$ cat config.mk
export PLATFORM = ihp-sg13g2
export DESIGN_NAME = quad_decoder_flat
export DESIGN_NICKNAME = d
export VERILOG_FILES = /design/src/rtl/quad_decoder_if.sv /design/src/rtl/quad_decoder.sv /design/src/flat_wrapper.sv
export SDC_FILE = /design/constraint.sdc
export NUM_CORES = 1
export LEC_CHECK = 0
export BUFFER_PORTS_ARGS = -buffer_cell sg13g2_buf_2
export CORE_AREA = 20 20 83 86
export CTS_BUF_LIST = sg13g2_buf_4 sg13g2_buf_8 sg13g2_buf_16
export DETAILED_ROUTE_END_ITERATION = 16
export DIE_AREA = 0 0 103 106
export PLACE_DENSITY = 0.48
export SLEW_MARGIN = 20
export SYNTH_ARGS = -nofsm -noshare
export SYNTH_HDL_FRONTEND = slang
export SYNTH_SLANG_ARGS = --single-unit
export TNS_END_PERCENT = 30
$ cat constraint.sdc
create_clock -name clk -period 2.2 [get_ports clk]
set_clock_uncertainty 0.05 [all_clocks]
set_input_delay 0.33 -clock clk [delete_from_list [all_inputs] [get_ports clk]]
set_output_delay 0.33 -clock clk [all_outputs]
set_load 0.005 [all_outputs]
$ cat src/rtl/quad_decoder_if.sv
// Encoder channel inputs and decoded pulse outputs for quad_decoder.
// The master drives the raw A/B channels; the slave (decoder) returns cw/ccw/err.
interface quad_decoder_if;
    logic a;
    logic b;
    logic cw;
    logic ccw;
    logic err;

    modport master (output a, output b, input cw, input ccw, input err);
    modport slave  (input a, input b, output cw, output ccw, output err);
endinterface

$ cat src/rtl/quad_decoder.sv
// Quadrature decoder: synchronizes A/B, tracks the 2-bit state and emits registered pulses.
// Define QUAD_FILTER_EN to add a per-channel stability filter after the synchronizers.
module quad_decoder #(
    parameter int unsigned SYNC_STAGES = 2,
    parameter int unsigned FILT_LEN    = 4
) (
    input logic           clk,
    input logic           reset_n,
    quad_decoder_if.slave bus
);

`ifdef QUAD_FILTER_EN
    localparam int unsigned PrimeLen = SYNC_STAGES + FILT_LEN - 1;
`else
    localparam int unsigned PrimeLen = SYNC_STAGES;
`endif

    // Bit 1 carries channel A, bit 0 carries channel B throughout.
    logic [SYNC_STAGES-1:0][1:0] sync_q;
    logic [1:0]                  synced;
    logic [1:0]                  s;
    logic [1:0]                  prev_q;
    logic                        init_q;
    logic [4:0]                  prime_q;
    logic                        cw_d, ccw_d, err_d;
    logic                        cw_q, ccw_q, err_q;

    always_ff @(posedge clk or negedge reset_n) begin
        if (!reset_n) begin
            sync_q <= '0;
        end else begin
            sync_q <= {sync_q[SYNC_STAGES-2:0], bus.a, bus.b};
        end
    end

    assign synced = sync_q[SYNC_STAGES-1];

`ifdef QUAD_FILTER_EN
    localparam logic [3:0] FiltMax = 4'(FILT_LEN);

    logic [1:0][3:0] cnt_q, cnt_d;
    logic [1:0]      cand_q;
    logic [1:0]      acc_q;

    always_comb begin
        cnt_d = cnt_q;
        s     = acc_q;
        for (int i = 0; i < 2; i++) begin
            if (synced[i] != cand_q[i]) begin
                cnt_d[i] = 4'd1;
            end else if (cnt_q[i] < FiltMax) begin
                cnt_d[i] = cnt_q[i] + 4'd1;
            end
            // Accept in the cycle the count completes so the filter adds only FILT_LEN-1.
            if (cnt_d[i] == FiltMax) begin
                s[i] = synced[i];
            end
        end
    end

    always_ff @(posedge clk or negedge reset_n) begin
        if (!reset_n) begin
            cnt_q  <= '0;
            cand_q <= '0;
            acc_q  <= '0;
        end else begin
            cnt_q  <= cnt_d;
            cand_q <= synced;
            acc_q  <= s;
        end
    end
`else
    assign s = synced;
`endif

    always_comb begin
        cw_d  = 1'b0;
        ccw_d = 1'b0;
        err_d = 1'b0;
        if (init_q) begin
            case ({prev_q, s})
                4'b00_10, 4'b10_11, 4'b11_01, 4'b01_00: cw_d  = 1'b1;
                4'b00_01, 4'b01_11, 4'b11_10, 4'b10_00: ccw_d = 1'b1;
                4'b00_11, 4'b11_00, 4'b10_01, 4'b01_10: err_d = 1'b1;
                default: ;
            endcase
        end
    end

    // init waits until the reset zeros have drained from the input pipeline, so a level
    // already present at release is loaded into prev instead of being decoded as motion.
    always_ff @(posedge clk or negedge reset_n) begin
        if (!reset_n) begin
            prev_q  <= 2'b00;
            init_q  <= 1'b0;
            prime_q <= '0;
            cw_q    <= 1'b0;
            ccw_q   <= 1'b0;
            err_q   <= 1'b0;
        end else begin
            prev_q <= s;
            cw_q   <= cw_d;
            ccw_q  <= ccw_d;
            err_q  <= err_d;
            if (!init_q) begin
                if (prime_q == 5'(PrimeLen)) begin
                    init_q <= 1'b1;
                end else begin
                    prime_q <= prime_q + 5'd1;
                end
            end
        end
    end

    assign bus.cw  = cw_q;
    assign bus.ccw = ccw_q;
    assign bus.err = err_q;

endmodule

$ cat src/flat_wrapper.sv
// flat-port wrapper written by rule: the top's interface ports become plain ports
module quad_decoder_flat 
#(
    parameter int unsigned SYNC_STAGES = 2,
    parameter int unsigned FILT_LEN    = 4
)
  (clk, reset_n, bus_a, bus_b, bus_cw, bus_ccw, bus_err);
  quad_decoder_if bus_i ();
  input logic clk;
  input logic reset_n;
  input wire logic [$bits(bus_i.a)-1:0] bus_a;
  input wire logic [$bits(bus_i.b)-1:0] bus_b;
  output wire logic [$bits(bus_i.cw)-1:0] bus_cw;
  output wire logic [$bits(bus_i.ccw)-1:0] bus_ccw;
  output wire logic [$bits(bus_i.err)-1:0] bus_err;
  assign bus_i.a = bus_a;
  assign bus_i.b = bus_b;
  assign bus_cw = bus_i.cw;
  assign bus_ccw = bus_i.ccw;
  assign bus_err = bus_i.err;
  quad_decoder #(.SYNC_STAGES(SYNC_STAGES), .FILT_LEN(FILT_LEN)) u_core (.clk(clk), .reset_n(reset_n), .bus(bus_i));
endmodule
=== Yosys cells after proc, flatten, opt, wreduce, memory -nomap -nowiden ===
Cells that the tools add are included.

* Register bits after elaboration: 15
* Bits of input ports: 4
* Output and inout bits: 3
* Logic and storage cells: 36

* Add/sub/neg operators: 1
* Eq/ne operators: 13
* Muxes and demuxes: 8
* Bitwise logic cells: 2
* Reduce and logical (&&, ||, !) cells: 4

{| class="wikitable"
|+ Operators with widths
! cell !! number
|-
| equality test 4 bit (second input constant) || 6
|-
| equality test 4 x 3 -> 1 bit (second input constant) || 3
|-
| OR reduction 4 bit || 3
|-
| equality test 4 x 2 -> 1 bit (second input constant) || 2
|-
| two-way mux 1 bit || 8
|-
| adder 5 x 1 -> 5 bit (second input constant) || 1
|-
| equality test 5 x 2 -> 1 bit (second input constant) || 1
|-
| equality test 4 x 1 -> 1 bit (second input constant) || 1
|-
| inverter 1 bit || 2
|-
| AND reduction 2 bit || 1
|}

=== Logic depth before layout (Yosys ltp) ===
Gate-level depths: netlist (run 1).

* Depth after elaboration: 4
* Gate-level depth with buffers: 3
* Depth with buffers taken out: 3

=== Least setup slack after synthesis (run 1) ===
OpenSTA, ideal clock, no wires.

* Path kind: register to register
* From: register u_core.prime_q[0]
* To: register u_core.prime_q[4]
* Library setup time: 0.123 ns
* Data arrival time: 0.545 ns
* Data required time: 2.027 ns
* Setup slack: 1.483 ns
* Stages on the path, launching flop included: 4
* Buffers on the path: 0
* Clock period less this slack: 0.717 ns
* Cells stage by stage: dfrbpq_1 > nor2b_2 > nand4_1 > xnor2_1

* Word-level cells in the longest chain between the ends: 3
* Elaborated cells between the ends (all ways): 4
* Those cells by class: add/sub: 1; eq/ne: 1; bitwise: 1; reduce/logical: 1

{| class="wikitable"
|+ RTL lines
! element !! RTL line !! source
|-
| start, declared || quad_decoder.sv:24 || <nowiki>logic [4:0] prime_q;</nowiki>
|-
| start signal, assigned || quad_decoder.sv:109 || <nowiki>prime_q <= prime_q + 5'd1;</nowiki>
|-
| branches (longest 3 deep; another with adder 5 x 1 -> 5 bit) || -- ||
|}

Parallel ways; which one is timed is not known.
A chain may end at the register's enable or synchronous reset.

=== Worst setup path after layout (run 1) ===
* From: register u_core.err_q, in the netlist u_core.bus.err
* To: output port bus_err

{| class="wikitable"
|+ RTL lines
! element !! RTL line !! source
|-
| start, declared || quad_decoder.sv:26 || <nowiki>logic cw_q, ccw_q, err_q;</nowiki>
|-
| start signal, assigned || quad_decoder.sv:104 || <nowiki>err_q <= err_d;</nowiki>
|-
| end, declared || flat_wrapper.sv:15 || <nowiki>output wire logic [$bits(bus_i.err)-1:0] bus_err;</nowiki>
|}

No word-level cell between the ends.

==> results_dict.tcl, run 1 <==
set metrics [dict create \
    cts.sinks 15 \
    cap_violations 0 \
    pin_count 7 \
    viasPerCell 5.667 \
    antenna_found_initial 0 \
    grt_pass1_vias 354 \
    dp_hpwl_um 776.8 \
    setup_viol_count_final 0 \
    yosysUniqueCellTypes 13 \
    drv_fanout 0 \
    nNetsFinal 56 \
    p_leak_nw 170.7 \
    synthesis.nets 42 \
    cp_cell_sequence "buf_2" \
    h-tree-depth 2 \
    syn2layout_area_growth_pct 14.03 \
    fillers 244 \
    criticalPathCategory "reg2out" \
    ctsResizeCount 0 \
    fmax_ghz 1.251 \
    start_util 0.2639 \
    fin_util 0.3010 \
    die_x_um 103 \
    nWellTaps 0 \
    netlist_area_um2 996.1 \
    cpPeakStageDelay_ns 0.17 \
    outcome "finished, final reports clean" \
    fin_setup_tns_ns 0 \
    synthXorXnorAreaFrac 0.1166 \
    portBuffers 6 \
    final_antenna_net_count 0 \
    drt_iter0_drc 16 \
    synth-simple-area-share 0.1075 \
    grt_max_degree 9 \
    via_count 289 \
    grt_first_pass_wirelength_mm 1.929 \
    slew_headroom 0.9148 \
    synth_area_per_cell_um2 26.21 \
    multi_input_area_um2 244.9 \
    synth_comb_area_leader "XOR/XNOR gates" \
    regArea_um2 734.8 \
    syn_inst 38 \
    period_share 0.3632 \
    worst_pin_slew_ns 0.2137 \
    critPathTopFamily "flip-flops" \
    path_clk_slew_ns 0.03 \
    globalRoute.totalOverflow 0 \
    cts.path.max_buffers 2 \
    synth.most_common_cell "dfrbpq_1" \
    crit_buf_inv 1 \
    yosys-top-cells-count "15 x dfrbpq_1, 7 x xnor2_1, 3 x inv_1, 3 x nand2_1, 2 x nor3_1" \
    ys_seq_elements 15 \
    grt_use_total 0.01801 \
    holdBufCountCts 0 \
    power_density_nw_per_um2 469.8 \
    die-height_um 106 \
    crit_arrival_ns 0.42 \
    drc 0 \
    synth_flop_cell "dfrbpq_1" \
    rsz0062_at_grt "no" \
    yosysTopAreaCell "dfrbpq_1" \
    critPathLaunchType "register" \
    drive_above_1_share 0.2549 \
    crit_path_end_kind "output port" \
    required_ns 1.82 \
    placementRows 16 \
    clkLatencyLatePin_ns 0.18 \
    fin_crit_ns 0.7991 \
    crit_fanout 1 \
    report.final.slew_viol_count 0 \
    ys_seq_area_frac 0.7377 \
    cts_tree "built" \
    first_pass_iters 2 \
    ys_warn_count 1 \
    gp_congestion 0.4940 \
    min_path_type "reg2reg" \
    netlist.area_leader.share 0.7377 \
    die-area_um2 10920 \
    synthMuxAreaShare 0 \
    synth_compound_area_frac 0.02186 \
    route.final.wire_length_mm 1.093 \
    slowest_stage "dfrbpq_1" \
    vdd_drop_max_uv 3320 \
    antenna_cells 0 \
    synth_area_leaders "dfrbpq_1 74%, xnor2_1 10%, nand2_1 2.2%" \
    cts_root_buf "buf_4" \
    avgRoutedWirePerCell_um 21.43 \
    cts_buffers 5 \
    cts_setup_buffers 0 \
    report.final.hold_viol_count 0 \
    core_um2 3774 \
]
[state kept, by name, summed over array words and instances (netlist names)]
signal,count
u_core.bus.cw,1
u_core.bus.err,1
u_core.prime_q,5
u_core.init_q,1
u_core.bus.ccw,1
u_core.sync_q,2
u_core.s,2
u_core.prev_q,2
[power breakdown]
group          switching (mW)  internal [mW]
logic                 0.00685        0.00786
clock network          0.0601         0.0844
registers             0.00274          0.371
total                  0.0697          0.464
[final cells by class]
cell class,count,share of cell area
flip-flops and latches,15,0.6470
multi-input cells,20,0.2157
clock buffers,5,0.06390
repair buffers,7,0.05431
inverters,3,0.01438
clock inverters,1,0.004792
[worst paths after layout]
path	startpoint	endpoint	slack [ns]	depth (start not counted)
min in group asynchronous	reset_n	u_core.sync_q[1]	0.34	1
hold reg to reg	u_core.sync_q[0]	u_core.s[0]	0.14	0
max in group asynchronous	reset_n	u_core.bus.cw	1.47	2
setup reg to reg	u_core.prime_q[0]	u_core.prime_q[4]	1.42	3
setup / recovery	u_core.bus.err	bus_err	1.40	1
hold / removal	u_core.sync_q[0]	u_core.s[0]	0.14	0
[stage by stage]
stage | setup WS (ns) | std cells | total power, mW | hold WS, ns | area (um2)
floorplan | 1.483 | 38 | 0.3826 | 0.1336 | 996.1
global placement | 1.287 | 45 | 0.3929 | 0.1347 | 1058
global route | 1.361 | 51 | 0.5536 | 0.1509 | 1136
finish | 1.401 | 51 | 0.5336 | 0.1438 | 1136
detailed placement | 1.272 | 45 | 0.3930 | 0.1355 | 1058
CTS | 1.388 | 51 | 0.5393 | 0.1451 | 1136
[per-layer routing]
layer   wire, um  part of all wire  GRT usage
Metal2       536              0.49    0.03954
Metal3       548              0.50    0.03325
Metal4         8            0.0073          0
Metal5         0                 0          0
[cell families after synthesis]
family / after synthesis
xor gates and xnor gates: 8
and+or+nand+nor: 10
AOI/OAI and AO/OA: 2
DFF: 15
buffers and inverters: 3
[cell usage in the layout (no fill, tap or decap)]
master    instances
nor4_2            1
inv_1             4
buf_2             6
dfrbpq_1         15
and3_1            1
buf_1             1
xor2_1            1
nand4_1           1
xnor2_1           7
nand2_1           3
buf_4             5
a21o_1            1
o21ai_1           1
nand3_1           1
nor2b_2           1
nor3_1            2
Power figures use the tool's default switching activity.
==> run 2, diff against run 1 <==
clock period = 0.8 ns   (was 2.2 ns; I/O delays follow)
==> run 2 against run 1 <==
Effect of this change: worst hold slack got worse by 0.013 ns; cell count increased by 7.8%; setup slack got worse by 1.3 ns; register-to-register slack lost 1.3 ns; critical path type is now reg2reg.
==> results_dict.tcl, run 2 (synthesis gave the netlist of run 1 again) <==
set metrics [dict create \
    nNetsFinal 60 \
    report.final.hold_viol_count 0 \
    worst_pin_slew_ns 0.1435 \
    die-area_um2 10920 \
    largest_register_ffs 5 \
    report.final.slew_viol_count 0 \
    criticalPathCategory "reg2reg" \
    dp_hpwl_um 840.7 \
    top_layer "Metal3" \
    wl_metal2_um 586 \
    min_path_type "in2async" \
    cts_root_buf "buf_4" \
    total_power_mw 1.476 \
    final_antenna_net_count 0 \
    grt_first_pass_wirelength_mm 1.958 \
    start_util 0.2639 \
    cts.sinks 15 \
    setup_viol_count_final 0 \
    wl_metal4_um 0 \
    required_ns 0.81 \
    period_share 0.9059 \
    top_register "u_core.prime_q" \
    layout_common_cells "15 x dfrbpq_1, 7 x xnor2_1, 7 x buf_2, 5 x buf_4, 4 x inv_1" \
    h-tree-depth 2 \
    ctsResizeCount 0 \
    wl_metal3_um 569 \
    viasPerCell 5.255 \
    route.final.wire_length_mm 1.156 \
    layout_commonest_cell "dfrbpq_1" \
    via_count 289 \
    fin_crit_ns 0.7248 \
    slew_headroom 0.9428 \
    cts.path.max_buffers 2 \
    vdd_drop_max_uv 7039 \
    p_leak_nw 166.6 \
    cts_tree "built" \
    crit_fanout 4 \
    drive_above_1_share 0.2545 \
    avgRoutedWirePerCell_um 21.02 \
    fin_setup_tns_ns 0 \
    core_um2 3774 \
    first_pass_iters 2 \
    portBuffers 6 \
    rsz0062_at_grt "no" \
    die-height_um 106 \
    drt_iter0_drc 8 \
    cts_setup_buffers 0 \
    path_clk_slew_ns 0.03 \
    placementRows 16 \
    grt_pass1_vias 347 \
    fmax_ghz 1.380 \
    drv_fanout 0 \
    power_density_nw_per_um2 1246 \
    crit_arrival_ns 0.74 \
    antenna_found_initial 0 \
    outcome "finished, final reports clean" \
    globalRoute.totalOverflow 0 \
    cts_buffers 5 \
    grt_max_degree 9 \
    cap_violations 0 \
    gp_congestion 0.4929 \
    syn2layout_area_growth_pct 18.94 \
    critPathLaunchType "register" \
    clkLatencyLatePin_ns 0.18 \
    pin_count 7 \
    crit_path_end_kind "register" \
    die_x_um 103 \
    nWellTaps 0 \
    grt_use_total 0.01878 \
    drc 0 \
    antenna_cells 0 \
]
[run 2: cell count changes in the layout (fill, tap and decap cells not counted)]
cell,change
buf_2,+1
buf_1,+1
dlygate4sd3_1,+2
[run 2: through the flow]
stage	utilization	instances	cell area, um2	setup slack, ns	hold slack [ns]
detailed placement	0.2846	47	1074	0.04597	0.1342
global placement	0.2846	47	1074	0.03356	0.1338
global route	0.3139	55	1185	0.003291	0.1266
floorplan	-	38	996.1	0.08256	0.1022
finish	0.3139	55	1185	0.07524	0.1307
CTS	0.3139	55	1185	0.03262	0.1291
[run 2: cell type report]
cell class,instances,area [um2]
timing repair buffer,11,110.7
clock buffer,5,72.58
multi-input combinational,20,244.9
inverter,3,16.33
fill,250,2589
sequential,15,734.8
clock inverter,1,5.443
[run 2: per-layer routing]
layer | track usage | up-vias
Metal5 | 0 | -
Metal4 | 0 | 0
Metal3 | 0.03390 | 0
Metal2 | 0.04230 | 117
Metal1 | - | 172
[run 2: final timing paths]
| path | from | endpoint | slack (ns) | cells after the start |
|---|---|---|---|---|
| max | u_core.prime_q[0] | u_core.prime_q[4] | 0.08 | 3 |
| min | reset_n | u_core.sync_q[0] | 0.13 | 1 |
| max reg2reg | u_core.prime_q[0] | u_core.prime_q[4] | 0.08 | 3 |
| min reg2reg | u_core.sync_q[0] | u_core.s[0] | 0.14 | 0 |
| max in group asynchronous | reset_n | u_core.prime_q[2] | 0.40 | 2 |
| min in group clk | u_core.sync_q[0] | u_core.s[0] | 0.14 | 0 |
[run 2: what timing repair did]
item / 4_1_cts / 5_1_grt
hold buffers: 2 / 0
setup endpoints to repair: 0 / 2
hold endpoints to repair: 2 / 0
[run 2: where the power goes]
| part | internal (mW) | switching, mW |
|---|---|---|
| logic | 0.0281 | 0.0201 |
| registers | 1.02 | 0.00695 |
| clock network | 0.232 | 0.167 |
| total | 1.28 | 0.194 |
[run 2: worst max-delay path, stage by stage, from the launching register on]
cell and delay, ns:
dfrbpq_1 0.19, nor2b_2 0.14, nand4_1 0.12, xnor2_1 0.11
==> run 3, diff against run 2 <==
clock period = 0.88 ns   (was 0.8 ns; I/O delays follow)
==> run 3 against run 2 <==
Effect of this change: count of clock-buffer cells in the layout is the same; design area shrank 0.61%; combinational power shrank 9.1%; sequential power shrank 9%; via count shrank 2.4%; critical path depth is the same; worst hold slack gained 0.011 ns; routed wire length shrank 6.0%; die area is the same; critical path type unchanged; critical endpoint unchanged; largest cell class unchanged; largest power group unchanged.
==> results_dict.tcl, run 3 (synthesis gave the netlist of run 1 again) <==
set metrics [dict create \
    path_clk_slew_ns 0.03 \
    start_util 0.2639 \
    grt.busiest_layer "Metal2" \
    slowest_stage "dfrbpq_1" \
    route.final.wire_length_mm 1.087 \
    slew_headroom 0.9485 \
    worst_pin_slew_ns 0.1291 \
    ctsResizeCount 0 \
    drv_fanout 0 \
    layout_commonest_cell "dfrbpq_1" \
    via_count 282 \
    first_pass_iters 2 \
    cts.sinks 15 \
    p_leak_nw 166.9 \
    use_metal4 0 \
    drt_iter0_drc 7 \
    use_metal2 0.03448 \
    report.final.hold_viol_count 0 \
    portBuffers 6 \
    die_x_um 103 \
    outcome "finished, final reports clean" \
    cts_root_buf "buf_4" \
    required_ns 0.89 \
    avgRoutedWirePerCell_um 20.13 \
    fin_util 0.3120 \
    crit_buf_inv 0 \
    antenna_cells 0 \
    antenna_found_initial 0 \
    setup_viol_count_final 0 \
    grtUsagemetal3 0.03390 \
    pin_count 7 \
    h-tree-depth 2 \
    crit_fanout 4 \
    grt_pass1_vias 310 \
    vdd_drop_max_uv 6015 \
    power_density_nw_per_um2 1132 \
    min_path_type "in2async" \
    critPathTopFamily "simple AND/OR/NAND/NOR gates" \
    cts_buffers 5 \
    top_register "u_core.prime_q" \
    fin_setup_tns_ns 0 \
    wl_metal3_um 589 \
    gp_congestion 0.4937 \
    cp_cell_sequence "nor2b_2, nand4_1, xnor2_1" \
    cpPeakStageDelay_ns 0.19 \
    globalRoute.totalOverflow 0 \
    nWellTaps 0 \
    drive_above_1_share 0.2593 \
    fillers 250 \
    die-height_um 106 \
    fmax_ghz 1.317 \
    rsz0062_at_grt "no" \
    cts.path.max_buffers 2 \
    largest_register_ffs 5 \
    fin_crit_ns 0.7590 \
    nNetsFinal 59 \
    cap_violations 0 \
    die-area_um2 10920 \
    dp_hpwl_um 791.9 \
    grt_first_pass_wirelength_mm 1.778 \
    grt_use_total 0.01715 \
    layout_common_cells "15 x dfrbpq_1, 7 x xnor2_1, 7 x buf_2, 5 x buf_4, 4 x inv_1" \
    grt_max_degree 8 \
    cts_tree "built" \
    placementRows 16 \
    period_share 0.8625 \
    criticalPathCategory "reg2reg" \
    final_antenna_net_count 0 \
    wl_metal4_um 0 \
    drc 0 \
    syn2layout_area_growth_pct 18.22 \
    core_um2 3774 \
    crit_arrival_ns 0.77 \
    crit_path_end_kind "register" \
    viasPerCell 5.222 \
    clkLatencyLatePin_ns 0.18 \
    critPathLaunchType "register" \
    wl_metal2_um 497 \
    report.final.slew_viol_count 0 \
]
==> run 3: cell count changes in the layout (fill, tap and decap cells not counted) <==
cell	before	now
buf_1	2	1
==> run 3: worst reg2reg max path, stage by stage (launching register included) <==
cell	delay (ns)
dfrbpq_1	0.19
nor2b_2	0.14
nand4_1	0.15
xnor2_1	0.11
==> run 3: cell type report <==
type | count | area [um2] | area share
clock buffers | 5 | 72.58 | 0.06163
clock inverters | 1 | 5.443 | 0.004622
inverters | 3 | 16.33 | 0.01387
flip-flops and latches | 15 | 734.8 | 0.6240
multi-input cells | 20 | 244.9 | 0.2080
repair buffers | 10 | 103.4 | 0.08783
==> run 3: worst paths after layout <==
kind	start	to	slack, ns	depth (start not counted)
max	u_core.prime_q[0]	u_core.prime_q[4]	0.12	3
max reg2reg	u_core.prime_q[0]	u_core.prime_q[4]	0.12	3
min reg2reg	u_core.sync_q[0]	u_core.s[0]	0.14	0
min	reset_n	u_core.bus.err	0.14	1
max in group asynchronous	reset_n	u_core.prime_q[1]	0.47	2
min in group clk	u_core.sync_q[0]	u_core.s[0]	0.14	0
==> run 3: routing by layer <==
metal,share of wire,vias to the layer above
Metal5,0,-
Metal4,0,0
Metal3,0.54,0
Metal2,0.46,113
Metal1,-,169
==> run 3: what timing repair did <==
item                                    4_1_cts  5_1_grt
endpoints found under the setup margin        0        0
setup buffers                                 0        0
hold buffers                                  2        0
hold endpoints to repair                      2        0
==> run 3: stage by stage <==
step,instances,total power [mW],hold slack [ns],area (um2),setup WS (ns)
after floorplan,38,0.9566,0.1142,996.1,0.1626
after global placement,46,0.9834,0.1349,1067,0.1381
after detailed placement,46,0.9831,0.1342,1067,0.1314
after CTS,54,1.351,0.1403,1178,0.1237
after global routing,54,1.381,0.1431,1178,0.04824
final,54,1.333,0.1414,1178,0.1210
==> run 3: report_power, final <==
part,internal (mW),switching [mW]
sequential,0.929,0.00624
combinational,0.0255,0.0182
clock,0.211,0.143
total,1.17,0.168
